File: src/rtl/mem_stage_ctrl.sv
// Purpose: MEM stage control; runs data-memory req/ack accesses and holds the MEM/WB register.
// Latency: non-memory op 1 cycle; memory op 1 + ack-wait cycles + 1 DONE cycle; misaligned 2 cycles.
// Backpressure: asserts stall upstream while an access is being issued or awaited; aborts after TIMEOUT waits.
module mem_stage_ctrl #(
  parameter int              TIMEOUT  = 16,
  parameter int              DW       = 32,
  parameter logic [DW-1:0]   ERR_DATA = DW'(32'hDEADBEEF)
) (
  input  logic          clock,
  input  logic          reset_n,
  input  logic [1:0]    WB_in,
  input  logic [2:0]    M_in,
  input  logic [DW-1:0] Alu_in,
  input  logic [DW-1:0] Store_data,
  input  logic [4:0]    Dest_reg,
  output logic          stall,
  output logic          mem_req,
  output logic          mem_we,
  output logic [DW-1:0] mem_addr,
  output logic [DW-1:0] mem_wdata,
  input  logic          mem_ack,
  input  logic [DW-1:0] mem_rdata,
  output logic [1:0]    WB_out,
  output logic [DW-1:0] Read_datareg,
  output logic [DW-1:0] Alu_outreg,
  output logic [4:0]    Forwarding_out,
  output logic          mem_err,
  output logic          align_err
);

  localparam int             TW     = $clog2(TIMEOUT);
  localparam logic [TW-1:0]  T_LAST = TW'(TIMEOUT - 1);

  typedef enum logic [1:0] {
    S_IDLE = 2'd0,
    S_WAIT = 2'd1,
    S_DONE = 2'd2
  } state_t;

  state_t         state;
  state_t         state_nxt;
  logic [TW-1:0]  timer;
  logic [DW-1:0]  rdata_buf;
  logic           access;
  logic           aligned;
  logic           timer_last;

  // Branch is resolved in EX; the bit travels with M_in but is not used here.
  logic           unused_branch;
  assign unused_branch = M_in[2];

  assign access     = M_in[1] | M_in[0];
  assign aligned    = (Alu_in[1:0] == 2'b00);
  assign timer_last = (timer == T_LAST);

  // State register.
  always_ff @(posedge clock or negedge reset_n) begin
    if (!reset_n) begin
      state <= S_IDLE;
    end else begin
      state <= state_nxt;
    end
  end

  // Next-state and stall; stall is never raised in DONE so the held instruction retires.
  always_comb begin
    state_nxt = state;
    stall     = 1'b0;
    case (state)
      S_IDLE: begin
        if (access) begin
          stall     = 1'b1;
          state_nxt = aligned ? S_WAIT : S_DONE;
        end
      end
      S_WAIT: begin
        stall = 1'b1;
        if (mem_ack || timer_last) begin
          state_nxt = S_DONE;
        end
      end
      S_DONE: begin
        state_nxt = S_IDLE;
      end
      default: begin
        state_nxt = S_IDLE;
      end
    endcase
  end

  // Memory request side: issue, hold stable during WAIT, capture the answer or the abort value.
  always_ff @(posedge clock or negedge reset_n) begin
    if (!reset_n) begin
      mem_req   <= 1'b0;
      mem_we    <= 1'b0;
      mem_addr  <= '0;
      mem_wdata <= '0;
      timer     <= '0;
      rdata_buf <= '0;
      mem_err   <= 1'b0;
      align_err <= 1'b0;
    end else begin
      case (state)
        S_IDLE: begin
          if (access && aligned) begin
            mem_req   <= 1'b1;
            mem_we    <= M_in[0];
            mem_addr  <= Alu_in;
            mem_wdata <= Store_data;
            timer     <= '0;
          end else if (access) begin
            align_err <= 1'b1;
            rdata_buf <= ERR_DATA;
          end
        end
        S_WAIT: begin
          if (mem_ack) begin
            rdata_buf <= mem_rdata;
            mem_req   <= 1'b0;
          end else if (timer_last) begin
            mem_req   <= 1'b0;
            mem_err   <= 1'b1;
            rdata_buf <= ERR_DATA;
          end else begin
            timer <= timer + 1'b1;
          end
        end
        default: begin
        end
      endcase
    end
  end

  // MEM/WB register: pass-through for non-memory ops, bubbles while busy, result in DONE.
  always_ff @(posedge clock or negedge reset_n) begin
    if (!reset_n) begin
      WB_out         <= '0;
      Read_datareg   <= '0;
      Alu_outreg     <= '0;
      Forwarding_out <= '0;
    end else begin
      case (state)
        S_IDLE: begin
          if (!access) begin
            WB_out         <= WB_in;
            Read_datareg   <= '0;
            Alu_outreg     <= Alu_in;
            Forwarding_out <= Dest_reg;
          end else begin
            WB_out <= '0;
          end
        end
        S_WAIT: begin
          WB_out <= '0;
        end
        S_DONE: begin
          WB_out         <= WB_in;
          Read_datareg   <= rdata_buf;
          Alu_outreg     <= Alu_in;
          Forwarding_out <= Dest_reg;
        end
        default: begin
          WB_out <= '0;
        end
      endcase
    end
  end

endmodule

File: config.mk
export PLATFORM = asap7
export DESIGN_NAME = mem_stage_ctrl
export DESIGN_NICKNAME = d
export VERILOG_FILES = /design/src/rtl/mem_stage_ctrl.sv
export SDC_FILE = /design/constraint.sdc
export NUM_CORES = 1
export LEC_CHECK = 0
export BUFFER_PORTS_ARGS = -buffer_cell BUFx2_ASAP7_75t_R
export CAP_MARGIN = 10
export CORE_MARGIN = 1
export CORE_UTILIZATION = 40
export CORNER = BC
export CTS_CLUSTER_DIAMETER = 30
export DETAILED_ROUTE_END_ITERATION = 10
export GPL_ROUTABILITY_DRIVEN = 1
export PLACE_DENSITY_LB_ADDON = 0.1
export SLEW_MARGIN = 25
export SYNTH_ARGS = -nofsm -noshare
export SYNTH_HDL_FRONTEND = slang
export SYNTH_SLANG_ARGS = --single-unit
File: constraint.sdc
# times in ps, capacitances in fF
create_clock -name clock -period 235 [get_ports clock]
set_clock_uncertainty 20 [all_clocks]
set_input_delay 35.25 -clock clock [delete_from_list [all_inputs] [get_ports clock]]
set_output_delay 35.25 -clock clock [all_outputs]
set_load 5 [all_outputs]
==> results of run 1 <==
-- report_power, final --
part | switching (mW) | internal, mW | leakage [nW]
Combinational | 1.67 | 1.30 | 56.7
Sequential | 0.368 | 1.74 | 20.5
Clock | 0.468 | 0.474 | 4.40
-- placed cells by master (no fill, tap or decap), types with 5 or more instances in the layout --
cell	n
AO21x1_ASAP7_75t_R	101
BUFx3_ASAP7_75t_R	19
INVx1_ASAP7_75t_R	180
OAI22x1_ASAP7_75t_R	33
BUFx2_ASAP7_75t_R	673
AOI22x1_ASAP7_75t_R	25
NOR2x1_ASAP7_75t_R	101
DFFASRHQNx1_ASAP7_75t_R	177
BUFx6f_ASAP7_75t_R	9
NAND2x1_ASAP7_75t_R	5
AO22x2_ASAP7_75t_R	5
BUFx10_ASAP7_75t_R	16
TIEHIx1_ASAP7_75t_R	177
-- metrics by stage --
stage               setup WS, ps  instances
floorplan                   29.0        874
CTS                         7.28       1515
global route                1.53       1690
global placement            26.9       1230
finish                      2.83       1690
detailed placement          26.5       1230
-- worst paths after layout --
| kind | slack (ps) | startpoint | end | cells after the start |
|---|---|---|---|---|
| setup / recovery | 3 | timer[2] | rdata_buf[21] | 6 |
| hold / removal | 1 | Store_data[26] | mem_wdata[26] | 5 |
| setup reg to reg | 3 | timer[2] | rdata_buf[21] | 6 |
| hold reg to reg | 17 | rdata_buf[19] | Read_datareg[19] | 1 |
| max in group asynchronous | 124 | reset_n | mem_addr[3] | 6 |
| min in group asynchronous | 5 | reset_n | Alu_outreg[9] | 5 |
-- kinds of logic after synthesis --
group / share of synthesized area
simple gates: 0.101
compound gates: 0.178
other cells: 0.000401
flops: 0.615
buf+inv: 0.105
-- layer usage --
| layer | vias to the layer above | wire length (µm) | share of wire |
|---|---|---|---|
| M1 | 3685 | - | - |
| M2 | 5103 | 990 | 0.37 |
| M3 | 548 | 1330 | 0.49 |
| M4 | 135 | 258 | 0.095 |
| M5 | 0 | 126 | 0.047 |
| M6 | 0 | 0 | 0 |
| M7 | - | 0 | 0 |
-- area by class of cell --
| class | instances | area, µm² |
|---|---|---|
| well taps | 120 | 3.50 |
| multi-input cells | 301 | 30.7 |
| repair buffers | 703 | 53.0 |
| fillers | 1386 | 91.2 |
| inverters | 181 | 7.93 |
| tie cells | 177 | 7.74 |
| clock buffers | 19 | 3.67 |
| flip-flops and latches | 177 | 67.1 |
| clock inverters | 12 | 2.03 |
-- flip-flops by register name (all words and copies together) (netlist names) --
signal          cells
Alu_outreg         32
Forwarding_out      5
Read_datareg       32
WB_out              2
align_err           1
mem_addr           32
mem_err             1
mem_req             1
mem_wdata          32
mem_we              1
rdata_buf          32
state               2
timer               4
-- what timing repair did --
item,4_1_cts,5_1_grt
hold endpoints to repair,223,103
setup buffers,0,3
hold buffers,254,172
resized for setup,0,3
setup endpoints to repair,0,5
-- worst max-delay path: cells and delay by family (launching register included) --
family                 cells  cell delay [ps]
buffers and inverters      2               40
AO/OA/AOI/OAI              1               17
AND/OR/NAND/NOR            3               80
flip-flops                 1               50
==> summary.md, run 1 <==
| Metric | Value |
|---|---|
| Run status | `complete, no violations` |
| Mean area per synthesized cell | `approximately 0.16 µm²` |
| Insertion delay of the later-clocked pin in the worst-skew pair | `63 ps` |
| H-tree levels | `4` |
| Unrepaired setup endpoints after global routing | `false` |
| Mapped Area | `109 µm²` |
| CTS buffer count | `17` |
| Static leakage | `81.6 nW` |
| Post-route design area | `176 µm²` |
| Most Used Layer, Global Route | `M2` |
| Router iterations before antenna repair | `3` |
| Final core utilization | `0.658` |
| M4 usage | `0.0313` |
| Number of nets with antenna violations after detailed routing | `0` |
| Vias | `9471` |
| Gpl congestion | `roughly 0.53` |
| Number of synthesized register bits | `177` |
| Site Rows | `60` |
| Number of global-route vias before repair | `8109` |
| Die outline width | `around 19 µm` |
| Final count of pins violating max slew | `0` |
| Worst path slowest cell | `DFFASRHQNx1_ASAP7_75t_R` |
| Die footprint | `about 340 µm²` |
| Placed inst area | `138 µm²` |
| Via density per instance | `5.60` |
| Die height | `~19 µm` |
| Share of layout cells above drive strength 1 | `0.480` |
| Crit start category | `flop` |
| Drt drc | `0` |
| Count of final setup violators | `0` |
| Worst path cell trace | `OR4x1 -> AND4x2 -> OR3x1 -> BUFx6f -> AOI22x1 -> BUFx2` |
| Clock Path Buffers | `2` |
| Fmax | `4.31 GHz` |
| Maximum single-stage delay on the critical path | `50 ps` |
| Synth area leaders | `DFFASRHQNx1_ASAP7_75t_R (61%), NOR2x1_ASAP7_75t_R (8.3%), AO21x1_ASAP7_75t_R (8.1%)` |
| Clock tree from TritonCTS | `done` |
| Mapped Cells | `698` |
| Transition at the pin with the smallest max-transition slack | `~110 ps` |
| WL per Instance | `1.60 µm` |
| Effective utilization at floorplan | `0.409` |
| Yosys warns | `1` |
| Most used DFF post-synth | `DFFASRHQNx1_ASAP7_75t_R` |
| List of most frequent post-synthesis cells | `INVx1_ASAP7_75t_R (180), DFFASRHQNx1_ASAP7_75t_R (177), NOR2x1_ASAP7_75t_R (104)` |
| Diode insertion count for antenna repair | `0` |
| Count of routing violations after the opening detailed-route iteration | `237` |
| Hold Path Class | `input pin to flop` |
| Data arrival time of the critical path | `261 ps` |
| Clk sinks | `about 180` |
| Final nets | `1667` |
| Final setup TNS | `0 ps` |
| Wire length of the first global-routing pass | `3980 µm` |
| Maximum number of pins on one net before global-route repair | `55` |
| Period Utilization, post-route | `0.988` |
| Post-synth cell types | `25` |
| Data required time at the worst endpoint | `between 200 and 300 ps` |
| M2 routing resource usage after global routing | `0.204` |
| IR Drop Worst-Case VDD | `15.9 mV` |
| Async SR Flop Fraction | `1.00` |
| Clk pin slew, worst setup/hold paths | `between 15 and 20 ps` |
| GRT Overall Usage | `0.0885` |
| Share of the synthesized area in the top cell type | `0.615` |
| Min Hold Slack | `1.10 ps` |
| Detailed placer's ending HPWL | `1730 µm` |
| PortBufs | `247` |
| Routed wire length | `2710 µm` |
| Core area | `approximately 270 µm²` |
| Total power per unit cell area | `34300 mW/mm²` |
| Overflow left after global routing | `0` |
| Global-route M3 utilization | `0.169` |
| Cell type with the highest aggregate area in the netlist | `DFFASRHQNx1_ASAP7_75t_R` |
| Class of the most critical setup path | `flop to flop` |
| Count of endpoints failing hold in the final timing report | `0` |
| Post-layout minimum cycle time | `232 ps` |
| Worst setup EP type | `flop` |
| Max-cap violation count | `0` |
| I/O pin count | `249` |
| Total chip power | `6.02 mW` |
| Relative slew slack | `0.648` |
| Part of the Yosys area used for sequential elements | `0.615` |
| Clock tree root driver cell | `BUFx4_ASAP7_75t_R` |
| Most common cell in the netlist | `INVx1_ASAP7_75t_R` |
| Syn-to-layout area delta | `60.9%` |
| Maximum fanout encountered on the critical timing path | `23` |
Note: power is estimated with default switching activity, not from simulation.
==> run 2, diff against run 1 <==
--- a/config.mk
+++ b/config.mk
@@ -5,6 +5,7 @@
 export SDC_FILE = /design/constraint.sdc
 export NUM_CORES = 1
 export LEC_CHECK = 0
+export ABC_AREA = 1
 export BUFFER_PORTS_ARGS = -buffer_cell BUFx2_ASAP7_75t_R
 export CAP_MARGIN = 10
 export CORE_MARGIN = 1
==> run 2 against run 1 <==
  * Count of clock-buffer cells in the layout up 2
  * Cell count up 0.18%
  * Flip-flop and latch count is the same
  * Non-clock buffer count fell by 101
  * Clock power down 2%
  * Largest cell class unchanged
  * Sequential share of layout area up 0.49 points
  * Synthesized area is 5.7% higher
==> summary.md, run 2 <==
| Metric | Value |
|---|---|
| Router iterations before antenna repair | `4 (+1)` |
| Final core utilization | `0.613 (-0.0454)` |
| Count of endpoints failing hold in the final timing report | `0 (unchanged)` |
| Yosys warns | `1 (unchanged)` |
| Final worst-path setup slack | `3.93 ps (+1.09 ps)` |
| Worst setup EP type | `flop` |
| Placed inst area | `145 µm² (+4.4%)` |
| Share of the synthesized area in the top cell type | `0.582 (-0.0332)` |
| Class of the most critical setup path | `flop to flop` |
| Most used DFF post-synth | `DFFASRHQNx1_ASAP7_75t_R` |
| Fraction of the mapped netlist area in adder cells | `0 (unchanged)` |
| Core area | `283 µm² (+6.0%)` |
| Maximum number of pins on one net before global-route repair | `49 (-11%)` |
| Maximum fanout encountered on the critical timing path | `33 (+43%)` |
| Drt drc | `0 (unchanged)` |
| Setup slack after placement | `16.2 ps (-10.3 ps)` |
| Launching point of the worst reg2reg path | `state[1]` |
| Detailed placer's ending HPWL | `1810 µm (+4.6%)` |
| Part of the Yosys area used for sequential elements | `0.582 (-0.0332)` |
| Cell type with the highest aggregate area in the netlist | `DFFASRHQNx1_ASAP7_75t_R` |
| Leading cell types in the layout, fill and taps excluded | `BUFx2_ASAP7_75t_R (569), INVx1_ASAP7_75t_R (210), DFFASRHQNx1_ASAP7_75t_R (177), TIEHIx1_ASAP7_75t_R (177), NOR2x1_ASAP7_75t_R (118)` |
| Most common cell in the netlist | `INVx1_ASAP7_75t_R` |
| Run status | `complete, no violations` |
| Die height | `19.0 µm (+2.5%)` |
| Period Utilization, post-route | `0.983 (-0.00466)` |
| Mean area per synthesized cell | `0.144 µm² (-7.9%)` |
| Via density per instance | `5.65 (+0.78%)` |
| Relative slew slack | `0.590 (-0.0579)` |
| Fmax | `4.33 GHz (+0.47%)` |
| Data arrival time of the critical path | `260 ps (about the same)` |
| Clock tree root driver cell | `BUFx4_ASAP7_75t_R` |
| Count of routing violations after the opening detailed-route iteration | `217 (-8.4%)` |
| Post-route design area | `173 µm² (-1.3%)` |
| Die footprint | `360 µm² (+5.1%)` |
| CTS buffer count | `17 (unchanged)` |
| Total power per unit cell area | `32700 mW/mm² (-4.6%)` |
| GRT Overall Usage | `0.0927 (+0.00427)` |
| Dominant combinational cell family by area after synthesis | `compound AO/OA/AOI/OAI gates` |
| Max-cap violation count | `0 (unchanged)` |
| Number of synthesized register bits | `177 (unchanged)` |
| Share of synthesized cell area in and, or, nand and nor gates | `0.153 (+0.0512)` |
| Hold Path Class | `input pin to flop` |
| Mapped Cells | `801 (+15%)` |
| PortBufs | `247 (unchanged)` |
| Crit path from | `state[1]` |
| Post-synth cell types | `21 (-16%)` |
| Share of layout cells above drive strength 1 | `0.412 (-0.0673)` |
| Async SR Flop Fraction | `1.00 (unchanged)` |
| IR Drop Worst-Case VDD | `12.0 mV (-24%)` |
| Count of final setup violators | `0 (unchanged)` |
| Number of global-route vias before repair | `8687 (+7.1%)` |
| WL per Instance | `1.61 µm (+0.75%)` |
| Clk pin slew, worst setup/hold paths | `14 ps (about the same)` |
| Post-route non-filler standard cell count | `1693 (+0.18%)` |
| Site Rows | `62 (+3.3%)` |
| Final nets | `1668 (+0.060%)` |
| Syn-to-layout area delta | `50.3%` |
| Wire length of the first global-routing pass | `4300 µm (+8.1%)` |
| Number of nets with antenna violations after detailed routing | `0 (unchanged)` |
| Placed cell count | `1335 (+8.5%)` |
| Routed wire length | `2730 µm (+0.92%)` |
| Gpl congestion | `0.546 (+2.7%)` |
| Die outline width | `19.0 µm (+2.5%)` |
| Vias | `9562 (+0.96%)` |
| Clock Path Buffers | `2 (unchanged)` |
| Mapped Area | `115 µm² (+5.7%)` |
| Diode insertion count for antenna repair | `0 (unchanged)` |
| H-tree levels | `4 (unchanged)` |
| Filler instances | `1584 (+14%)` |
| Post-layout minimum cycle time | `231 ps (-1.09 ps)` |
| Transition at the pin with the smallest max-transition slack | `131 ps (+18.5 ps)` |
| Final count of pins violating max slew | `0 (unchanged)` |
| Clk sinks | `177 (unchanged)` |
| Crit start category | `flop` |
| Static leakage | `80.5 nW (-1.3%)` |
| Leading cell type in the layout, fill and taps excluded | `BUFx2_ASAP7_75t_R` |
| Insertion delay of the later-clocked pin in the worst-skew pair | `64 ps (about the same)` |
| Min-delay src | `Alu_in[17]` |
| Synth area leaders | `DFFASRHQNx1_ASAP7_75t_R (58%), NOR2x1_ASAP7_75t_R (8.9%), INVx1_ASAP7_75t_R (8.0%)` |
| Data required time at the worst endpoint | `264 ps (about the same)` |
| List of most frequent post-synthesis cells | `INVx1_ASAP7_75t_R (210), DFFASRHQNx1_ASAP7_75t_R (177), NOR2x1_ASAP7_75t_R (118)` |
| Fraction of the mapped netlist area in compound gates | `0.158 (-0.0204)` |
| Overflow left after global routing | `0 (unchanged)` |
| Fraction of synthesized cell area in xor and xnor cells | `0 (unchanged)` |
| Effective utilization at floorplan | `0.408 (-0.00131)` |
| I/O pin count | `249 (unchanged)` |
| Clock tree from TritonCTS | `done` |
==> run 2: cell types whose count changed after synthesis, sizes merged, moves of 3 or more <==
| cell | delta |
|---|---|
| NOR2 | +18 |
| AO21 | +3 |
| OR3 | -5 |
| OAI21 | +10 |
| NAND2 | +18 |
| AO22 | +24 |
| AND2 | +3 |
| OAI22 | -33 |
| AOI22 | -25 |
| INV | +31 |
| AND3 | +38 |
| AOI21 | +25 |
==> run 2: logic make-up after synthesis <==
logic type | after synthesis
buf+inv | 251
other cells | 1
simple gates | 194
flops | 177
compound gates | 178
==> run 2: worst max-delay path, cell delays in order, from the launching register on <==
cell                     delay [ps]
DFFASRHQNx1_ASAP7_75t_R          46
BUFx3_ASAP7_75t_R                19
BUFx3_ASAP7_75t_R                16
NAND2x2_ASAP7_75t_R               9
NOR2x2_ASAP7_75t_R               11
BUFx4f_ASAP7_75t_R               25
AND3x1_ASAP7_75t_R               28
BUFx2_ASAP7_75t_R                14
AO21x1_ASAP7_75t_R               11
==> run 2: report_power, final <==
part	internal (mW)	switching, mW
combinational	1.07	1.77
sequential	1.76	0.147
clock	0.494	0.431
total	3.32	2.35
==> run 2: layout make-up <==
cell class                      instances  area [µm²]  share of cell area
Inverter                              212        9.35              0.0539
Tap cell                              124        3.62              0.0209
Clock inverter                          8       0.685             0.00395
Clock buffer                           21        4.02              0.0232
Timing Repair Buffer                  602        45.0               0.260
Sequential cell                       177        67.1               0.387
Tie cell                              177        7.74              0.0447
Multi-Input combinational cell        372        35.8               0.207
==> run 2: what timing repair did <==
action,4_1_cts,5_1_grt
pin swaps,1,1
endpoints found under the setup margin,1,23
endpoints found under the hold margin,170,46
hold buffers,276,47
setup buffers,5,1
resized for setup,0,3
==> run 2: routing by layer <==
metal | up-vias | routed length (µm) | GRT usage
M1 | 3752 | - | -
M2 | 5076 | 1000 | 0.207
M3 | 589 | 1350 | 0.186
M4 | 145 | 249 | 0.0325
M5 | 0 | 124 | 0.0311
M6 | 0 | 0 | 0
M7 | - | 0 | 0
==> run 2: path summary, 6_finish.rpt <==
check                                      end  slack, ps  cells after the start
worst max-delay path             mem_wdata[11]          4                      8
worst min-delay path            Alu_outreg[17]          2                      6
worst max register to register   mem_wdata[11]          4                      8
worst min register to register        timer[3]         22                      1
max in group asynchronous         mem_wdata[0]        128                      5
min in group asynchronous              mem_err          8                      5
==> run 2: through the flow <==
stage | power [mW] | hold WS [ps] | setup TNS, ps
final | 5.67 | 2.17 | 0
after detailed placement | 4.59 | 18.3 | 0
after global placement | 4.57 | 18.0 | 0
after CTS | 5.67 | -22.3 | 0
after global routing | 5.86 | 0.320 | -0.203
after floorplan | 3.85 | -1.65 | 0
